File: config.mk
export PLATFORM = ihp-sg13g2
export DESIGN_NAME = lab1_selftest_flat
export DESIGN_NICKNAME = d
export VERILOG_FILES = /design/src/rtl/lab1_selftest_if.sv /design/src/rtl/lab1_selftest.sv /design/src/flat_wrapper.sv
export SDC_FILE = /design/constraint.sdc
export NUM_CORES = 1
export LEC_CHECK = 0
export BUFFER_PORTS_ARGS = -buffer_cell sg13g2_buf_4
export CORE_MARGIN = 17
export CORE_UTILIZATION = 46
export CTS_CLUSTER_DIAMETER = 30
export CTS_CLUSTER_SIZE = 7
export DETAILED_ROUTE_END_ITERATION = 7
export PLACE_DENSITY_LB_ADDON = 0.15
export SETUP_SLACK_MARGIN = 0.4
export SKIP_CTS_REPAIR_TIMING = 1
export SLEW_MARGIN = 20
export SYNTH_ARGS = -nofsm -noshare
export SYNTH_HDL_FRONTEND = slang
export SYNTH_SLANG_ARGS = --single-unit
File: constraint.sdc
create_clock -name clk -period 1.67 [get_ports clk]
set_clock_uncertainty 0.05 [all_clocks]
set_input_delay 0.0835 -clock clk [delete_from_list [all_inputs] [get_ports clk]]
set_output_delay 0.0835 -clock clk [all_outputs]
set_load 0.01 [all_outputs]
File: src/rtl/lab1_selftest_if.sv
// Bundle of signals between the lab1 ALU self-test sequencer and its environment.
// The master side is the sequencer: it drives the ALU operands and buttons and
// reports status, while it receives start and the ALU result.
// Optional first-failure capture signals exist only when
// LAB1_SELFTEST_FIRST_FAIL_EN is defined.
interface lab1_selftest_if;
    logic       start;
    logic [3:0] result_in;
    logic       LEFT_pushbutton_out;
    logic       RIGHT_pushbutton_out;
    logic [3:0] A_out;
    logic [3:0] B_out;
    logic       busy;
    logic       done;
    logic       pass;
    logic [9:0] err_count;
`ifdef LAB1_SELFTEST_FIRST_FAIL_EN
    logic       fail_valid;
    logic       fail_op;
    logic [3:0] fail_a;
    logic [3:0] fail_b;
    logic [3:0] fail_got;

    modport master (
        input  start, result_in,
        output LEFT_pushbutton_out, RIGHT_pushbutton_out, A_out, B_out,
        output busy, done, pass, err_count,
        output fail_valid, fail_op, fail_a, fail_b, fail_got
    );
    modport slave (
        output start, result_in,
        input  LEFT_pushbutton_out, RIGHT_pushbutton_out, A_out, B_out,
        input  busy, done, pass, err_count,
        input  fail_valid, fail_op, fail_a, fail_b, fail_got
    );
`else
    modport master (
        input  start, result_in,
        output LEFT_pushbutton_out, RIGHT_pushbutton_out, A_out, B_out,
        output busy, done, pass, err_count
    );
    modport slave (
        output start, result_in,
        input  LEFT_pushbutton_out, RIGHT_pushbutton_out, A_out, B_out,
        input  busy, done, pass, err_count
    );
`endif
endinterface

File: src/rtl/lab1_selftest.sv
// Exhaustive self-test sequencer for the lab1 4-bit ALU.
// Walks all 256 AND vectors, then all 256 ADD vectors, holding each vector for
// SETTLE_CYCLES+1 cycles and comparing the ALU result on the last edge of the
// hold window. Mismatches are counted in err_count.
// Optional feature: define LAB1_SELFTEST_FIRST_FAIL_EN to capture the first
// mismatching vector of each run on the fail_* outputs.
//
// state | meaning
// IDLE  | after reset, ALU inputs parked at 0, waiting for start
// RUN   | stepping through the 512 vectors
// DONE  | run finished, result held, start relaunches a run
module lab1_selftest #(
    parameter int unsigned SETTLE_CYCLES = 2
) (
    input  logic           clk,
    input  logic           rst,
    lab1_selftest_if.master bus
);

    localparam logic [3:0] SETTLE_LOAD = 4'(SETTLE_CYCLES);
    localparam logic [8:0] LAST_VEC    = 9'd511;

    typedef enum logic [1:0] {
        IDLE = 2'd0,
        RUN  = 2'd1,
        DONE = 2'd2
    } state_t;

    state_t     state_q, state_d;
    logic [8:0] vec_q, vec_d;
    logic [3:0] settle_q, settle_d;
    logic [9:0] err_q, err_d;

    // Vector index layout: bit 8 selects the op (0 = AND), then A, then B,
    // so a plain increment walks B fastest, then A, then the op.
    logic       cur_op;
    logic [3:0] cur_a;
    logic [3:0] cur_b;
    logic [4:0] cur_sum;
    logic [3:0] expected;
    logic       sample_now;
    logic       mismatch;
    logic       launch;

    assign cur_op     = vec_q[8];
    assign cur_a      = vec_q[7:4];
    assign cur_b      = vec_q[3:0];
    assign cur_sum    = {1'b0, cur_a} + {1'b0, cur_b};
    assign expected   = cur_op ? cur_sum[3:0] : (cur_a & cur_b);
    assign sample_now = (state_q == RUN) && (settle_q == 4'd0);
    assign mismatch   = sample_now && (bus.result_in != expected);
    assign launch     = (state_q != RUN) && bus.start;

    // Next-state logic: launch from IDLE/DONE, step vectors on terminal count.
    always_comb begin
        state_d  = state_q;
        vec_d    = vec_q;
        settle_d = settle_q;
        err_d    = err_q;
        case (state_q)
            IDLE, DONE: begin
                if (bus.start) begin
                    state_d  = RUN;
                    vec_d    = 9'd0;
                    settle_d = SETTLE_LOAD;
                    err_d    = 10'd0;
                end
            end
            RUN: begin
                if (settle_q == 4'd0) begin
                    if (mismatch) begin
                        err_d = err_q + 10'd1;
                    end
                    if (vec_q == LAST_VEC) begin
                        state_d  = DONE;
                        vec_d    = 9'd0;
                        settle_d = 4'd0;
                    end else begin
                        vec_d    = vec_q + 9'd1;
                        settle_d = SETTLE_LOAD;
                    end
                end else begin
                    settle_d = settle_q - 4'd1;
                end
            end
            default: begin
                state_d  = IDLE;
                vec_d    = 9'd0;
                settle_d = 4'd0;
            end
        endcase
    end

    // State, vector index, settle timer and error counter registers.
    always_ff @(posedge clk or posedge rst) begin
        if (rst) begin
            state_q  <= IDLE;
            vec_q    <= 9'd0;
            settle_q <= 4'd0;
            err_q    <= 10'd0;
        end else begin
            state_q  <= state_d;
            vec_q    <= vec_d;
            settle_q <= settle_d;
            err_q    <= err_d;
        end
    end

    // ALU drive and status outputs; ALU inputs are parked at 0 outside RUN.
    always_comb begin
        bus.LEFT_pushbutton_out  = 1'b0;
        bus.RIGHT_pushbutton_out = 1'b0;
        bus.A_out                = 4'd0;
        bus.B_out                = 4'd0;
        if (state_q == RUN) begin
            bus.LEFT_pushbutton_out  = ~cur_op;
            bus.RIGHT_pushbutton_out = cur_op;
            bus.A_out                = cur_a;
            bus.B_out                = cur_b;
        end
        bus.busy      = (state_q == RUN);
        bus.done      = (state_q == DONE);
        bus.pass      = (state_q == DONE) && (err_q == 10'd0);
        bus.err_count = err_q;
    end

`ifdef LAB1_SELFTEST_FIRST_FAIL_EN
    logic       fail_valid_q, fail_valid_d;
    logic       fail_op_q, fail_op_d;
    logic [3:0] fail_a_q, fail_a_d;
    logic [3:0] fail_b_q, fail_b_d;
    logic [3:0] fail_got_q, fail_got_d;

    // First-mismatch capture: cleared at launch, frozen after the first hit.
    always_comb begin
        fail_valid_d = fail_valid_q;
        fail_op_d    = fail_op_q;
        fail_a_d     = fail_a_q;
        fail_b_d     = fail_b_q;
        fail_got_d   = fail_got_q;
        if (launch) begin
            fail_valid_d = 1'b0;
            fail_op_d    = 1'b0;
            fail_a_d     = 4'd0;
            fail_b_d     = 4'd0;
            fail_got_d   = 4'd0;
        end else if (mismatch && !fail_valid_q) begin
            fail_valid_d = 1'b1;
            fail_op_d    = cur_op;
            fail_a_d     = cur_a;
            fail_b_d     = cur_b;
            fail_got_d   = bus.result_in;
        end
    end

    // First-mismatch capture registers.
    always_ff @(posedge clk or posedge rst) begin
        if (rst) begin
            fail_valid_q <= 1'b0;
            fail_op_q    <= 1'b0;
            fail_a_q     <= 4'd0;
            fail_b_q     <= 4'd0;
            fail_got_q   <= 4'd0;
        end else begin
            fail_valid_q <= fail_valid_d;
            fail_op_q    <= fail_op_d;
            fail_a_q     <= fail_a_d;
            fail_b_q     <= fail_b_d;
            fail_got_q   <= fail_got_d;
        end
    end

    assign bus.fail_valid = fail_valid_q;
    assign bus.fail_op    = fail_op_q;
    assign bus.fail_a     = fail_a_q;
    assign bus.fail_b     = fail_b_q;
    assign bus.fail_got   = fail_got_q;
`else
    logic unused_launch;
    assign unused_launch = launch;
`endif

endmodule

File: src/flat_wrapper.sv
// flat-port wrapper written by rule: the top's interface ports become plain ports
module lab1_selftest_flat 
#(
    parameter int unsigned SETTLE_CYCLES = 2
)
  (clk, rst, bus_start, bus_result_in, bus_LEFT_pushbutton_out, bus_RIGHT_pushbutton_out, bus_A_out, bus_B_out, bus_busy, bus_done, bus_pass, bus_err_count);
  lab1_selftest_if bus_i ();
  input  logic clk;
  input  logic rst;
  input wire logic [$bits(bus_i.start)-1:0] bus_start;
  input wire logic [$bits(bus_i.result_in)-1:0] bus_result_in;
  output wire logic [$bits(bus_i.LEFT_pushbutton_out)-1:0] bus_LEFT_pushbutton_out;
  output wire logic [$bits(bus_i.RIGHT_pushbutton_out)-1:0] bus_RIGHT_pushbutton_out;
  output wire logic [$bits(bus_i.A_out)-1:0] bus_A_out;
  output wire logic [$bits(bus_i.B_out)-1:0] bus_B_out;
  output wire logic [$bits(bus_i.busy)-1:0] bus_busy;
  output wire logic [$bits(bus_i.done)-1:0] bus_done;
  output wire logic [$bits(bus_i.pass)-1:0] bus_pass;
  output wire logic [$bits(bus_i.err_count)-1:0] bus_err_count;
  assign bus_i.start = bus_start;
  assign bus_i.result_in = bus_result_in;
  assign bus_LEFT_pushbutton_out = bus_i.LEFT_pushbutton_out;
  assign bus_RIGHT_pushbutton_out = bus_i.RIGHT_pushbutton_out;
  assign bus_A_out = bus_i.A_out;
  assign bus_B_out = bus_i.B_out;
  assign bus_busy = bus_i.busy;
  assign bus_done = bus_i.done;
  assign bus_pass = bus_i.pass;
  assign bus_err_count = bus_i.err_count;
  lab1_selftest #(.SETTLE_CYCLES(SETTLE_CYCLES)) u_core (.clk(clk), .rst(rst), .bus(bus_i));
endmodule
==> results.txt, run 1 <==
The flow ran to the end, and the final reports show no timing, DRC or antenna violations. The slew of the pin with the lowest slew margin is 0.246 ns. The H-tree was split into 2 levels. The total power divided by cell area is 636 mW/mm2.

The routed wire length per instance is 21.7 um. The post-layout minimum cycle time is 1.59 ns. By area the synthesized netlist is led by sg13g2_dfrbpq_1, sg13g2_o21ai_1, sg13g2_nor2_1, sg13g2_nand2_1, sg13g2_and2_1.

The arrival time of the worst setup path came out at 1.61 ns. The fraction of the yosys area taken by sequential cells is 0.399. The number of hold-slack violations in the final timing report came to 0. The net count after synthesis came out at 232. The longest individual stage delay on the worst path is 0.23 ns.

The layout overhead on the synthesized area came out at 28.6%. The pin count of the biggest net entering global routing came out at 9. The die covers 0.0134 mm2. The worst setup path is captured at a flop. The worst slew margin relative to its limit came out at 0.902. The path depth of the worst reg2reg path came out at 10. The initial antenna violation count came out at 0.

From left edge to right edge, the die measures 116 um. The filler cells instantiated in the layout total 376. After clock tree synthesis, the clock-pin slew on the worst setup and hold paths is 0.05 ns. The final global-route overflow total is 0. Port buffering added 29 buffers. The number of nets with antenna violations after detailed routing is 0. The depth of the critical timing path with buffers and inverters included came out at 10.

The number of tap cells added at floorplan is 0. The area used by sequential logic in the layout came out at 0.00123 mm2. The number of buffers and inverters on the critical path is 2. The most common cell after layout, fill and taps aside is sg13g2_o21ai_1. The I/O pin count is 30. The number of setup violations in the final report is 0. STA classifies the critical path startpoint as a flop.

The share of the clock period used by the worst path after layout is 0.949. The worst register-to-register path begins at u_core.vec_q[5]. The first global-routing pass estimated 9980 um of wire. The maximum vdd drop came out at 9170 uV. The total half-perimeter wirelength after legalization and detailed placement is 4710 um. For the final routed database, the setup TNS stands at 0 ns.

The number of iterations in the first detailed-routing pass came out at 4. The total wirelength of the detailed-routed design is 6520 um. The top achievable clock speed is 631 MHz. The region available for standard cell placement spans 0.00644 mm2. The clock tree from TritonCTS is done.

The path class of the lowest-slack min-delay path is input pin to flop. The share of final-layout standard cells stronger than drive strength 1 came out at 0.217. The most critical setup path has its startpoint at u_core.vec_q[5]. Along the worst path, the maximum fanout reaches 6.

The synthesized cell area came out at 0.00307 mm2. The largest total area in the synthesized netlist belongs to sg13g2_dfrbpq_1. The design draws 0.00251 W. The congestion estimate from routability-driven global placement came to 0.487. The fraction of post-synthesis cell area in the top cell type by area is 0.399. Among the stages of the critical path, the cell type that occurs most often is sg13g2_o21ai_1.

For this run, the leading register cell type out of synthesis is sg13g2_dfrbpq_1. The critical path capture point is u_core.bus.err_count[8]. The area of combinational cells with multiple inputs is 0.00164 mm2. The root buffer cell chosen for the clock tree is sg13g2_buf_4. The number of remaining DRC errors is 0.

The endpoint identified for the worst register-to-register timing path is u_core.bus.err_count[8]. The via count is 1733. The number of synthesized register bits is 25.

The worst setup slack for register-to-register paths came out at 0.08 ns. The critical path is of the flop to flop type. In this run the deepest clock path goes through 2 buffers. Setup repair after global routing could not meet its margin everywhere.

The number of max-slew violations in the final report came out at 0. The number of clock sinks came out at 25. The die span in y came out at 116 um. The clock network latency to the later pin of the worst-skew pair came out at 0.20 ns.

The max-fanout violation count came out at 0. The first-iteration detailed-routing DRC count came out at 158. The floorplan has 21 rows. In the routed layout, each cell is associated on average with a via count of 5.78.

Traced cell by cell, the critical path runs through a22oi_1 > o21ai_1 > a21oi_1 > a221oi_1 > xnor2_1 > nor3_2 > buf_2 > buf_1 > o21ai_1 > o21ai_1. The TritonCTS buffer count came out at 5. Synthesis handed over a netlist of 225 instances. The reported max-cap violation count came out at 0.

The data required time of the critical path is 1.69 ns. The count of cell types in the netlist came out at 31. The post-synthesis average cell area came out at 13.7 um2. The cell family contributing the most delay on the critical path is compound AO/OA/AOI/OAI gates. The total number of nets in the final design came out at 306.

The static leakage power is 175 nW. In the layout the commonest cells are sg13g2_o21ai_1, sg13g2_buf_1, sg13g2_buf_4. The count of synthesis-stage warnings from yosys is 1. Across every metal layer, demand over resource in global routing totals 0.0653. The effective utilization at floorplan is 0.477.

The cell with the biggest individual delay on the critical path is sg13g2_dfrbpq_2. The via count of the first global-routing pass was 1589. The number of diodes came out at 0.
==> routing by layer <==
metal   wire [um]  global-route usage
Metal3       2640              0.0945
Metal2       3590               0.178
Metal5         38                   0
Metal4        251                   0
==> synthesized netlist by cell type (2+ instances only) <==
cell              n
sg13g2_xnor2_1    5
sg13g2_buf_2      3
sg13g2_nor3_1     9
sg13g2_dfrbpq_1  25
sg13g2_nand3_1   10
sg13g2_nor2b_1    3
sg13g2_buf_1      6
sg13g2_nand4_1    3
sg13g2_nand2_1   18
sg13g2_xor2_1     2
sg13g2_and2_1    10
sg13g2_buf_4      2
sg13g2_nor2_1    20
sg13g2_a22oi_1    5
sg13g2_inv_1     14
sg13g2_a21o_1     2
sg13g2_a21oi_1    7
sg13g2_and3_1     2
sg13g2_o21ai_1   51
sg13g2_nor4_1     2
sg13g2_or2_1      7
sg13g2_nand2b_1  10
==> where the power goes <==
group	internal [W]	total [W]	switching [W]
clock network	0.000116	0.000251	0.000134
logic	0.000570	0.00111	0.000541
registers	0.00102	0.00115	0.000130
==> cell type report <==
cell class / count / share of cell area
inverter: 14 / 0.0197
clock inverter: 3 / 0.00413
clock buffer: 5 / 0.0184
sequential: 25 / 0.312
multi-input combinational: 173 / 0.414
timing repair buffer: 80 / 0.232
==> worst reg2reg max path: stages, from the launching register on <==
cell             delay (ns)
sg13g2_dfrbpq_2        0.23
sg13g2_a22oi_1         0.13
sg13g2_o21ai_1         0.19
sg13g2_a21oi_1         0.10
sg13g2_a221oi_1        0.17
sg13g2_xnor2_1         0.12
sg13g2_nor3_2          0.14
sg13g2_buf_2           0.12
sg13g2_buf_1           0.08
sg13g2_o21ai_1         0.07
sg13g2_o21ai_1         0.05
==> how the worst min path moves through the flow <==
stage / start / endpoint / cells past startpoint
after floorplan: bus_start / u_core.state_q[0] / 2
after global placement: u_core.settle_q[3] / u_core.settle_q[3] / 1
after detailed placement: bus_start / u_core.state_q[0] / 3
after CTS: bus_start / u_core.state_q[0] / 3
after global routing: bus_start / u_core.state_q[0] / 3
final: bus_start / u_core.state_q[0] / 3
==> cells by family after synthesis <==
| kind of cell | after synthesis | share of synthesized area |
|---|---|---|
| compound gates | 66 | 0.202 |
| xor+xnor | 7 | 0.0331 |
| buf+inv | 27 | 0.0797 |
| flops | 25 | 0.399 |
| simple gates | 100 | 0.286 |
==> metrics by stage <==
step | utilization | setup slack (ns) | area, um2 | hold slack [ns] | std cells
after floorplan | - | 0.254 | 3090 | 0.136 | 225
after global placement | 0.550 | 0.0865 | 3540 | 0.218 | 268
after detailed placement | 0.550 | -0.00700 | 3540 | 0.216 | 268
after CTS | 0.564 | -0.0304 | 3630 | 0.0138 | 276
after global routing | 0.614 | -0.0627 | 3950 | 0.00977 | 300
final | 0.614 | 0.0848 | 3950 | 0.0246 | 300
==> registers in the layout (all words and copies together) (netlist names) <==
signal	count
u_core.bus.err_count	10
u_core.vec_q	9
u_core.settle_q	4
u_core.state_q	2
Note: power is estimated with default switching activity, not from simulation.
==> run 2, diff against run 1 <==
--- a/config.mk
+++ b/config.mk
@@ -5,6 +5,7 @@
 export SDC_FILE = /design/constraint.sdc
 export NUM_CORES = 1
 export LEC_CHECK = 0
+export ABC_AREA = 1
 export BUFFER_PORTS_ARGS = -buffer_cell sg13g2_buf_4
 export CORE_MARGIN = 17
 export CORE_UTILIZATION = 46
==> run 2 against run 1 <==
Die area fell by 4.4%; total power is 11% lower; clock-buffer cell count unchanged; worst setup slack improved by 0.16 ns; final cell count is 4.0% lower; register-to-register slack gained 0.16 ns; sequential cell count stayed put; global-route usage decreased by 0.37 points; synthesized cell count decreased by 4.9%; wire length fell by 9.5%; critical endpoint is now u_core.bus.err_count[3].
==> results.txt, run 2 <==
Summed over all instances, the cell type with the most area after synthesis is sg13g2_dfrbpq_1. Counting instances in the post-synthesis netlist gives the leading cell types as sg13g2_nand2_1, sg13g2_nor2_1, sg13g2_dfrbpq_1. The buffer depth of the longest clock path came to 2 (unchanged).

The arrival time of the worst setup path came out at 1.45 ns (-0.16 ns). The number of max-slew violations in the final report is 0 (unchanged). In this run the worst setup path terminates at u_core.bus.err_count[3].

The longest individual stage delay on the worst path was 0.21 ns (-0.02 ns). The die span in y came out at 113 um (-2.2%). The endpoint identified for the worst register-to-register timing path is u_core.bus.err_count[3]. The critical-path maximum fanout came to 8 (+2). Setup repair after global routing could not meet its margin everywhere. The clock network latency to the later pin of the worst-skew pair came to 0.19 ns (about the same). The worst setup slack for register-to-register paths is 0.25 ns (+0.16 ns).

The number of nets with antenna violations after detailed routing was 0 (unchanged). Among all cell types in the netlist, the one instantiated most often is sg13g2_nand2_1. The number of rows in the core area is 20 (-4.8%).

The final global-route overflow total came out at 0 (unchanged). The depth of the critical timing path with buffers and inverters included is 12 (+2). The post-synthesis instance total came out at 214 (-4.9%). The fill cell total of the finished layout came to 332 (-12%). The total number of nets in the final design came out at 294 (-3.9%). The most critical setup path has its startpoint at u_core.vec_q[6]. The number of diodes came out at 0 (unchanged). The worst hold margin came out at 0.144 ns (+0.120 ns). STA classifies the critical path startpoint as a flop. The signal on the critical path passes through xor2_1 > nand3_1 > nand3_1 > nand2_1 > nand3_1 > nand2_1 > nand2b_1 > nand3_1 > nand2_2 > buf_8 > nand2_1 > nand2_1.

The run finished with clean final reports. The count of cell types in the netlist came out at 29 (-6.5%). The effective utilization at floorplan is 0.484 (+0.00742).

The count of synthesis-stage warnings from yosys came to 1 (unchanged). The area growth from synthesis to layout is 30.0%. The share of the clock period used by the worst path after layout is 0.853 (-0.0966).

The post-synthesis average cell area is 13.5 um2 (-1.3%). The worst setup slack after layout is 0.246 ns (+0.161 ns). The total half-perimeter wirelength after legalization and detailed placement is 4270 um (-9.4%). The die width is 113 um (-2.2%). The worst slack at placement is 0.192 ns (+0.199 ns). The share of final-layout standard cells stronger than drive strength 1 came out at 0.292 (+0.0750). The kind of capture point of the worst setup path is a flop. The fraction of post-synthesis cell area in the top cell type by area is 0.425 (+0.0261). The number of buffers and inverters on the critical path is 1 (-1). The maximum vdd drop came out at 4530 uV (-51%). The initial antenna violation count came to 0 (unchanged).

The number of clock sinks came out at 25 (unchanged). The net count after synthesis came out at 221 (-4.7%). The top achievable clock speed is 702 MHz (+11%).

The total wirelength of the detailed-routed design came out at 5900 um (-9.5%). The global-route wire length before repair is 8810 um (-12%). The number of synthesized register bits was 25 (unchanged). The average via count per standard cell came to 5.50 (-4.8%). The worst slew margin relative to its limit is 0.889 (-0.0130). The reported max-cap violation count was 0 (unchanged). TritonCTS built the clock tree. The category of cells accounting for the largest share of critical-path delay is simple AND/OR/NAND/NOR gates. The number of flip-flops under the largest register name came out at 10 (unchanged). The pin count of the biggest net entering global routing came out at 9 (unchanged).

The tightest min-delay check is of the input pin to flop type. The number of buffers added on ports is 29 (unchanged). The path depth of the worst reg2reg path is 12 (+2). Leaving out fill and tap cells, the most frequent cell in the layout is sg13g2_buf_1.

The synthesized cell area came out at 0.00288 mm2 (-6.1%). The first-iteration detailed-routing DRC count came out at 137 (-13%). By area the synthesized netlist is led by sg13g2_dfrbpq_1, sg13g2_nand2_1, sg13g2_nor2_1, sg13g2_nand3_1, sg13g2_inv_1.

The number of setup violations in the final report is 0 (unchanged). The critical path in this run is classified as flop to flop. The max-fanout violation count is 0 (unchanged). The post-layout utilization of the core was 0.630 (+0.0162). On the critical path, the stage with the largest delay is an instance of sg13g2_dfrbpq_2. The number of tap cells added at floorplan is 0 (unchanged). The setup TNS is 0 ns (unchanged). The top cell types in the final layout, fill and taps aside, are sg13g2_buf_1, sg13g2_buf_4, sg13g2_nand2_1. The I/O pin count is 30 (unchanged). In the synthesized netlist the dominant register cell turns out to be sg13g2_dfrbpq_1. The fraction of the yosys area taken by sequential cells came to 0.425 (+0.0261).

The clock edge transition at the registers on the reported setup and hold paths was 0.05 ns (about the same). The tree is rooted in a sg13g2_buf_4. The via count of the first global-routing pass came to 1501 (-5.5%).

The area inside the core boundary is 0.00595 mm2 (-7.6%). The total die area came to 0.0128 mm2 (-4.4%). The number of remaining DRC errors is 0 (unchanged). The weighted congestion reported at the end of routability-driven placement is 0.476 (-2.3%). The slew of the pin with the lowest slew margin is 0.279 ns (+0.0325 ns).

The overall routing resource usage came to 0.0616 (-0.00369). The number of iterations in the first detailed-routing pass is 4 (unchanged). The data required time of the critical path came out at 1.70 ns (about the same). The via count came out at 1584 (-8.6%).

The TritonCTS buffer count came out at 5 (unchanged). The number of hold-slack violations in the final timing report came to 0 (unchanged). The H-tree level count is 2 (unchanged). In this run the critical register-to-register path is launched from u_core.vec_q[6]. The post-layout minimum cycle time is 1.42 ns (-0.161 ns).

The routed wire length per instance is 20.5 um (-5.7%). The total power divided by cell area came to 598 mW/mm2 (-6.0%). The static leakage power is 158 nW (-10%).
[run 2: cell types whose count changed after synthesis, sizes merged, moves of 3 or more]
cell,before,now
a22oi,5,2
o21ai,51,9
nand2b,10,3
nand3,10,21
xnor2,5,2
buf,13,5
or2,8,0
nand2,19,46
inv,14,26
nor2,20,36
a21oi,7,12
and2,10,1
xor2,2,5
[run 2: layer usage]
layer	up-vias	wire, um	global-route usage
Metal4	0	110	0.000754
Metal5	-	0	0
Metal1	854	-	-
Metal3	32	2640	0.105
Metal2	698	3160	0.145
[run 2: power by group]
| group | switching, W | total (W) | internal (W) |
|---|---|---|---|
| Clock | 0.000134 | 0.000250 | 0.000116 |
| Combinational | 0.000527 | 0.000941 | 0.000414 |
| Sequential | 0.0000778 | 0.00105 | 0.000972 |
[run 2: worst min path at each step]
stage	from	slack [ns]	cells after the start	end
after floorplan	bus_start	0.21	2	u_core.state_q[0]
after global placement	u_core.settle_q[3]	0.23	1	u_core.settle_q[3]
after detailed placement	u_core.settle_q[3]	0.23	1	u_core.settle_q[3]
after CTS	bus_start	0.13	3	u_core.state_q[0]
after global routing	bus_start	0.15	3	u_core.settle_q[1]
final	bus_start	0.14	3	u_core.state_q[0]
[run 2: cell type report]
class                      count  area [um2]  area share
multi-input combinational    158        1480       0.395
sequential                    25        1240       0.331
clock inverter                 3        16.3     0.00436
inverter                      26         171      0.0455
timing repair buffer          71         769       0.205
clock buffer                   5        72.6      0.0194
[run 2: logic make-up (layout without fill, tap and decap cells)]
group,Yosys count,after routing,share of synthesized area
compound gates,23,23,0.0793
xor+xnor,7,7,0.0352
buf+inv,31,105,0.0780
flops,25,25,0.425
mux,1,1,0.00629
simple gates,127,127,0.376
[run 2: per-stage QoR]
stage | instances | power (W) | cell area (um2)
2_1_floorplan | 214 | 0.00155 | 2880
3_3_place_gp | 250 | 0.00179 | 3330
3_5_place_dp | 250 | 0.00181 | 3330
4_1_cts | 258 | 0.00205 | 3420
5_1_grt | 288 | 0.00238 | 3750
6_report | 288 | 0.00224 | 3750
[run 2: worst reg2reg max path: cells and delay by family, from the launching register on]
family        cells  stage delay (ns)
simple gates     10             0.80
flops             1             0.21
xor+xnor          1             0.14
buf+inv           1             0.10
==> run 3, diff against run 2 <==
--- a/config.mk
+++ b/config.mk
@@ -7,12 +7,13 @@
 export LEC_CHECK = 0
 export ABC_AREA = 1
 export BUFFER_PORTS_ARGS = -buffer_cell sg13g2_buf_4
+export CAP_MARGIN = 20
 export CORE_MARGIN = 17
 export CORE_UTILIZATION = 46
 export CTS_CLUSTER_DIAMETER = 30
 export CTS_CLUSTER_SIZE = 7
 export DETAILED_ROUTE_END_ITERATION = 7
-export PLACE_DENSITY_LB_ADDON = 0.15
+export PLACE_DENSITY = 0.68
 export SETUP_SLACK_MARGIN = 0.4
 export SKIP_CTS_REPAIR_TIMING = 1
 export SLEW_MARGIN = 20
==> run 3 against run 2 <==
Final area is 1.2% higher; global-route usage is 0.19 points lower; wire length is 0.49% higher; sequential share of layout area is 0.44 points lower; largest power group unchanged; via count is 0.76% higher; total power is 1.4% lower; core utilization is 0.76 points higher.
==> results.txt, run 3 (synthesis gave the netlist of run 2 again) <==
The maximum vdd drop was 7870 uV (+74%). The initial antenna violation count is 0 (unchanged). The arrival time of the worst setup path is 1.32 ns (-0.13 ns). The kind of capture point of the worst setup path is an output pin. The number of max-slew violations in the final report came out at 0 (unchanged). The final design area excluding fillers is 0.00379 mm2 (+1.2%). The H-tree level count came out at 2 (unchanged). The first-iteration detailed-routing DRC count was 102 (-26%). The area inside the core boundary is 0.00595 mm2 (unchanged). The total placed cells including tap cells is 249 (-0.40%). The flow ran to the end, and the final reports show no timing, DRC or antenna violations. The number of buffers added on ports came out at 29 (unchanged). The clock network latency to the later pin of the worst-skew pair is 0.19 ns (about the same). The fill cell total of the finished layout is 327 (-1.5%). The number of diodes was 0 (unchanged).

The cell area reported after detailed placement was 0.00332 mm2 (-0.22%). The switching share of power is 0.332 (+0.00259). The die span in y came out at 113 um (unchanged). The start-to-end type of the worst setup path is flop to output pin.

The number of flip-flops under the largest register name came out at 10 (unchanged). The total die area is 0.0128 mm2 (unchanged). The die width is 113 um (unchanged). The total power divided by cell area was 582 mW/mm2 (-2.6%). The clock edge transition at the registers on the reported setup and hold paths came out at 0.04 ns (about the same).

The library cell used most frequently in the layout, excluding fill and tap cells, is sg13g2_buf_4. The number of hold-slack violations in the final timing report is 0 (unchanged). The weighted congestion reported at the end of routability-driven placement came out at 0.471 (-0.99%). The worst setup path is launched from a flop.

The internal power summed over all cells is 0.00148 W (-1.8%). Setup repair after global routing could not meet its margin everywhere. The static leakage power came out at 157 nW (-0.44%). The effective utilization at floorplan is 0.484 (unchanged). The area used by sequential logic in the layout came out at 0.00124 mm2 (-0.15%). The max-fanout violation count is 0 (unchanged).

The share of the clock period used by the worst path after layout is 0.870 (+0.0174). The share of final-layout standard cells stronger than drive strength 1 is 0.336 (+0.0440). The via count came to 1596 (+0.76%).

The switching power of the nets is 0.000734 W (-0.64%). The area of combinational cells with multiple inputs is 0.00151 mm2 (+2.1%). From synthesis to final layout, the design area changed by 31.6%. The library cells used most frequently in the layout, excluding fill and tap cells, are sg13g2_buf_4, sg13g2_buf_1, sg13g2_nor2_1. The total wirelength of the detailed-routed design is 5930 um (+0.49%). The slew of the pin with the lowest slew margin came to 0.221 ns (-0.0573 ns). The worst hold path belongs to the class input pin to flop. The pin count of the biggest net entering global routing is 9 (unchanged). The total half-perimeter wirelength after legalization and detailed placement came out at 4170 um (-2.3%). The final non-filler cell total came out at 289 (+0.35%).

The number of remaining DRC errors came out at 0 (unchanged). The number of tap cells added at floorplan is 0 (unchanged). The tree is rooted in a sg13g2_buf_4. The buffer depth of the longest clock path is 2 (unchanged). The power share of the clock group came out at 0.111 (about the same). The data required time of the critical path was 1.54 ns (-0.16 ns).

The global-route wire length before repair came out at 8600 um (-2.4%). The setup TNS was 0 ns (unchanged). The TritonCTS buffer count is 5 (unchanged). The post-layout minimum cycle time is 1.45 ns (+0.0290 ns).

The number of iterations in the first detailed-routing pass is 4 (unchanged). The number of nets with antenna violations after detailed routing came out at 0 (unchanged). The overall routing resource usage came to 0.0597 (-0.00188). The via count of the first global-routing pass came out at 1434 (-4.5%). The top achievable clock speed came out at 688 MHz (-2.0%). The reported max-cap violation count is 0 (unchanged). TritonCTS built the clock tree. The number of setup violations in the final report was 0 (unchanged).

The number of rows in the core area is 20 (unchanged). The combinational fraction of design power is 0.415 (-0.005). The final global-route overflow total is 0 (unchanged). The worst slew margin relative to its limit came out at 0.912 (+0.0229).

The total number of nets in the final design came out at 295 (+0.34%). The I/O pin count is 30 (unchanged). The critical-path maximum fanout is 4 (-4). The fraction of power consumed by sequential logic came to 0.474 (+0.005). The number of clock sinks is 25 (unchanged).

The routed wire length per instance is 20.5 um (+0.14%). The average via count per standard cell is 5.52 (+0.41%).
## run 3: critical path, cell delays in order, from the launching register on
cell and delay (ns):
sg13g2_dfrbpq_2 0.22, sg13g2_inv_4 0.04, sg13g2_buf_1 0.06, sg13g2_buf_1 0.06
sg13g2_buf_1 0.06, sg13g2_buf_1 0.06, sg13g2_buf_1 0.06, sg13g2_buf_1 0.06
sg13g2_buf_1 0.07, sg13g2_buf_1 0.08, sg13g2_buf_1 0.07, sg13g2_buf_1 0.06
sg13g2_buf_1 0.07, sg13g2_nor2_2 0.07, sg13g2_buf_8 0.08
## run 3: power groups by stage
stage | Clock [W] | Sequential (W) | Combinational [W]
6_report | 0.000246 | 0.00105 | 0.000916
2_1_floorplan | 0 | 0.00104 | 0.000509
3_5_place_dp | 0 | 0.00105 | 0.000734
4_1_cts | 0.000251 | 0.00104 | 0.000742
3_3_place_gp | 0 | 0.00105 | 0.000736
5_1_grt | 0.000273 | 0.00106 | 0.00101
## run 3: layer usage
| layer | up-vias | GRT usage | routed length [um] |
|---|---|---|---|
| Metal2 | 704 | 0.145 | 3070 |
| Metal1 | 856 | - | - |
| Metal4 | 0 | 0 | 213 |
| Metal5 | - | 0 | 0 |
| Metal3 | 36 | 0.0989 | 2650 |
## run 3: cell type report
type | count | share of cell area
Multi-Input combinational cell | 158 | 0.398
Sequential cell | 25 | 0.326
Timing Repair Buffer | 72 | 0.207
Inverter | 26 | 0.0450
Clock buffer | 5 | 0.0191
Clock inverter | 3 | 0.00430
## run 3: path summary, 6_finish.rpt
path | startpoint | endpoint | slack [ns] | depth (start not counted)
max | u_core.vec_q[5] | bus_A_out[1] | 0.22 | 14
min | bus_start | u_core.state_q[0] | 0.12 | 3
max reg2reg | u_core.vec_q[1] | u_core.settle_q[1] | 0.23 | 14
min reg2reg | u_core.settle_q[3] | u_core.settle_q[3] | 0.24 | 1
max in group asynchronous | rst | u_core.bus.err_count[6] | 0.96 | 4
min in group asynchronous | rst | u_core.settle_q[0] | 0.15 | 2
## run 3: through the flow
step | worst slack [ns] | utilization | hold WS, ns | power (W)
finish | 0.217 | 0.638 | 0.116 | 0.00221
global route | 0.111 | 0.638 | 0.130 | 0.00234
CTS | 0.132 | 0.573 | 0.111 | 0.00203
detailed placement | 0.152 | 0.558 | 0.229 | 0.00179
global placement | 0.217 | 0.558 | 0.230 | 0.00179
floorplan | 0.452 | - | 0.213 | 0.00155
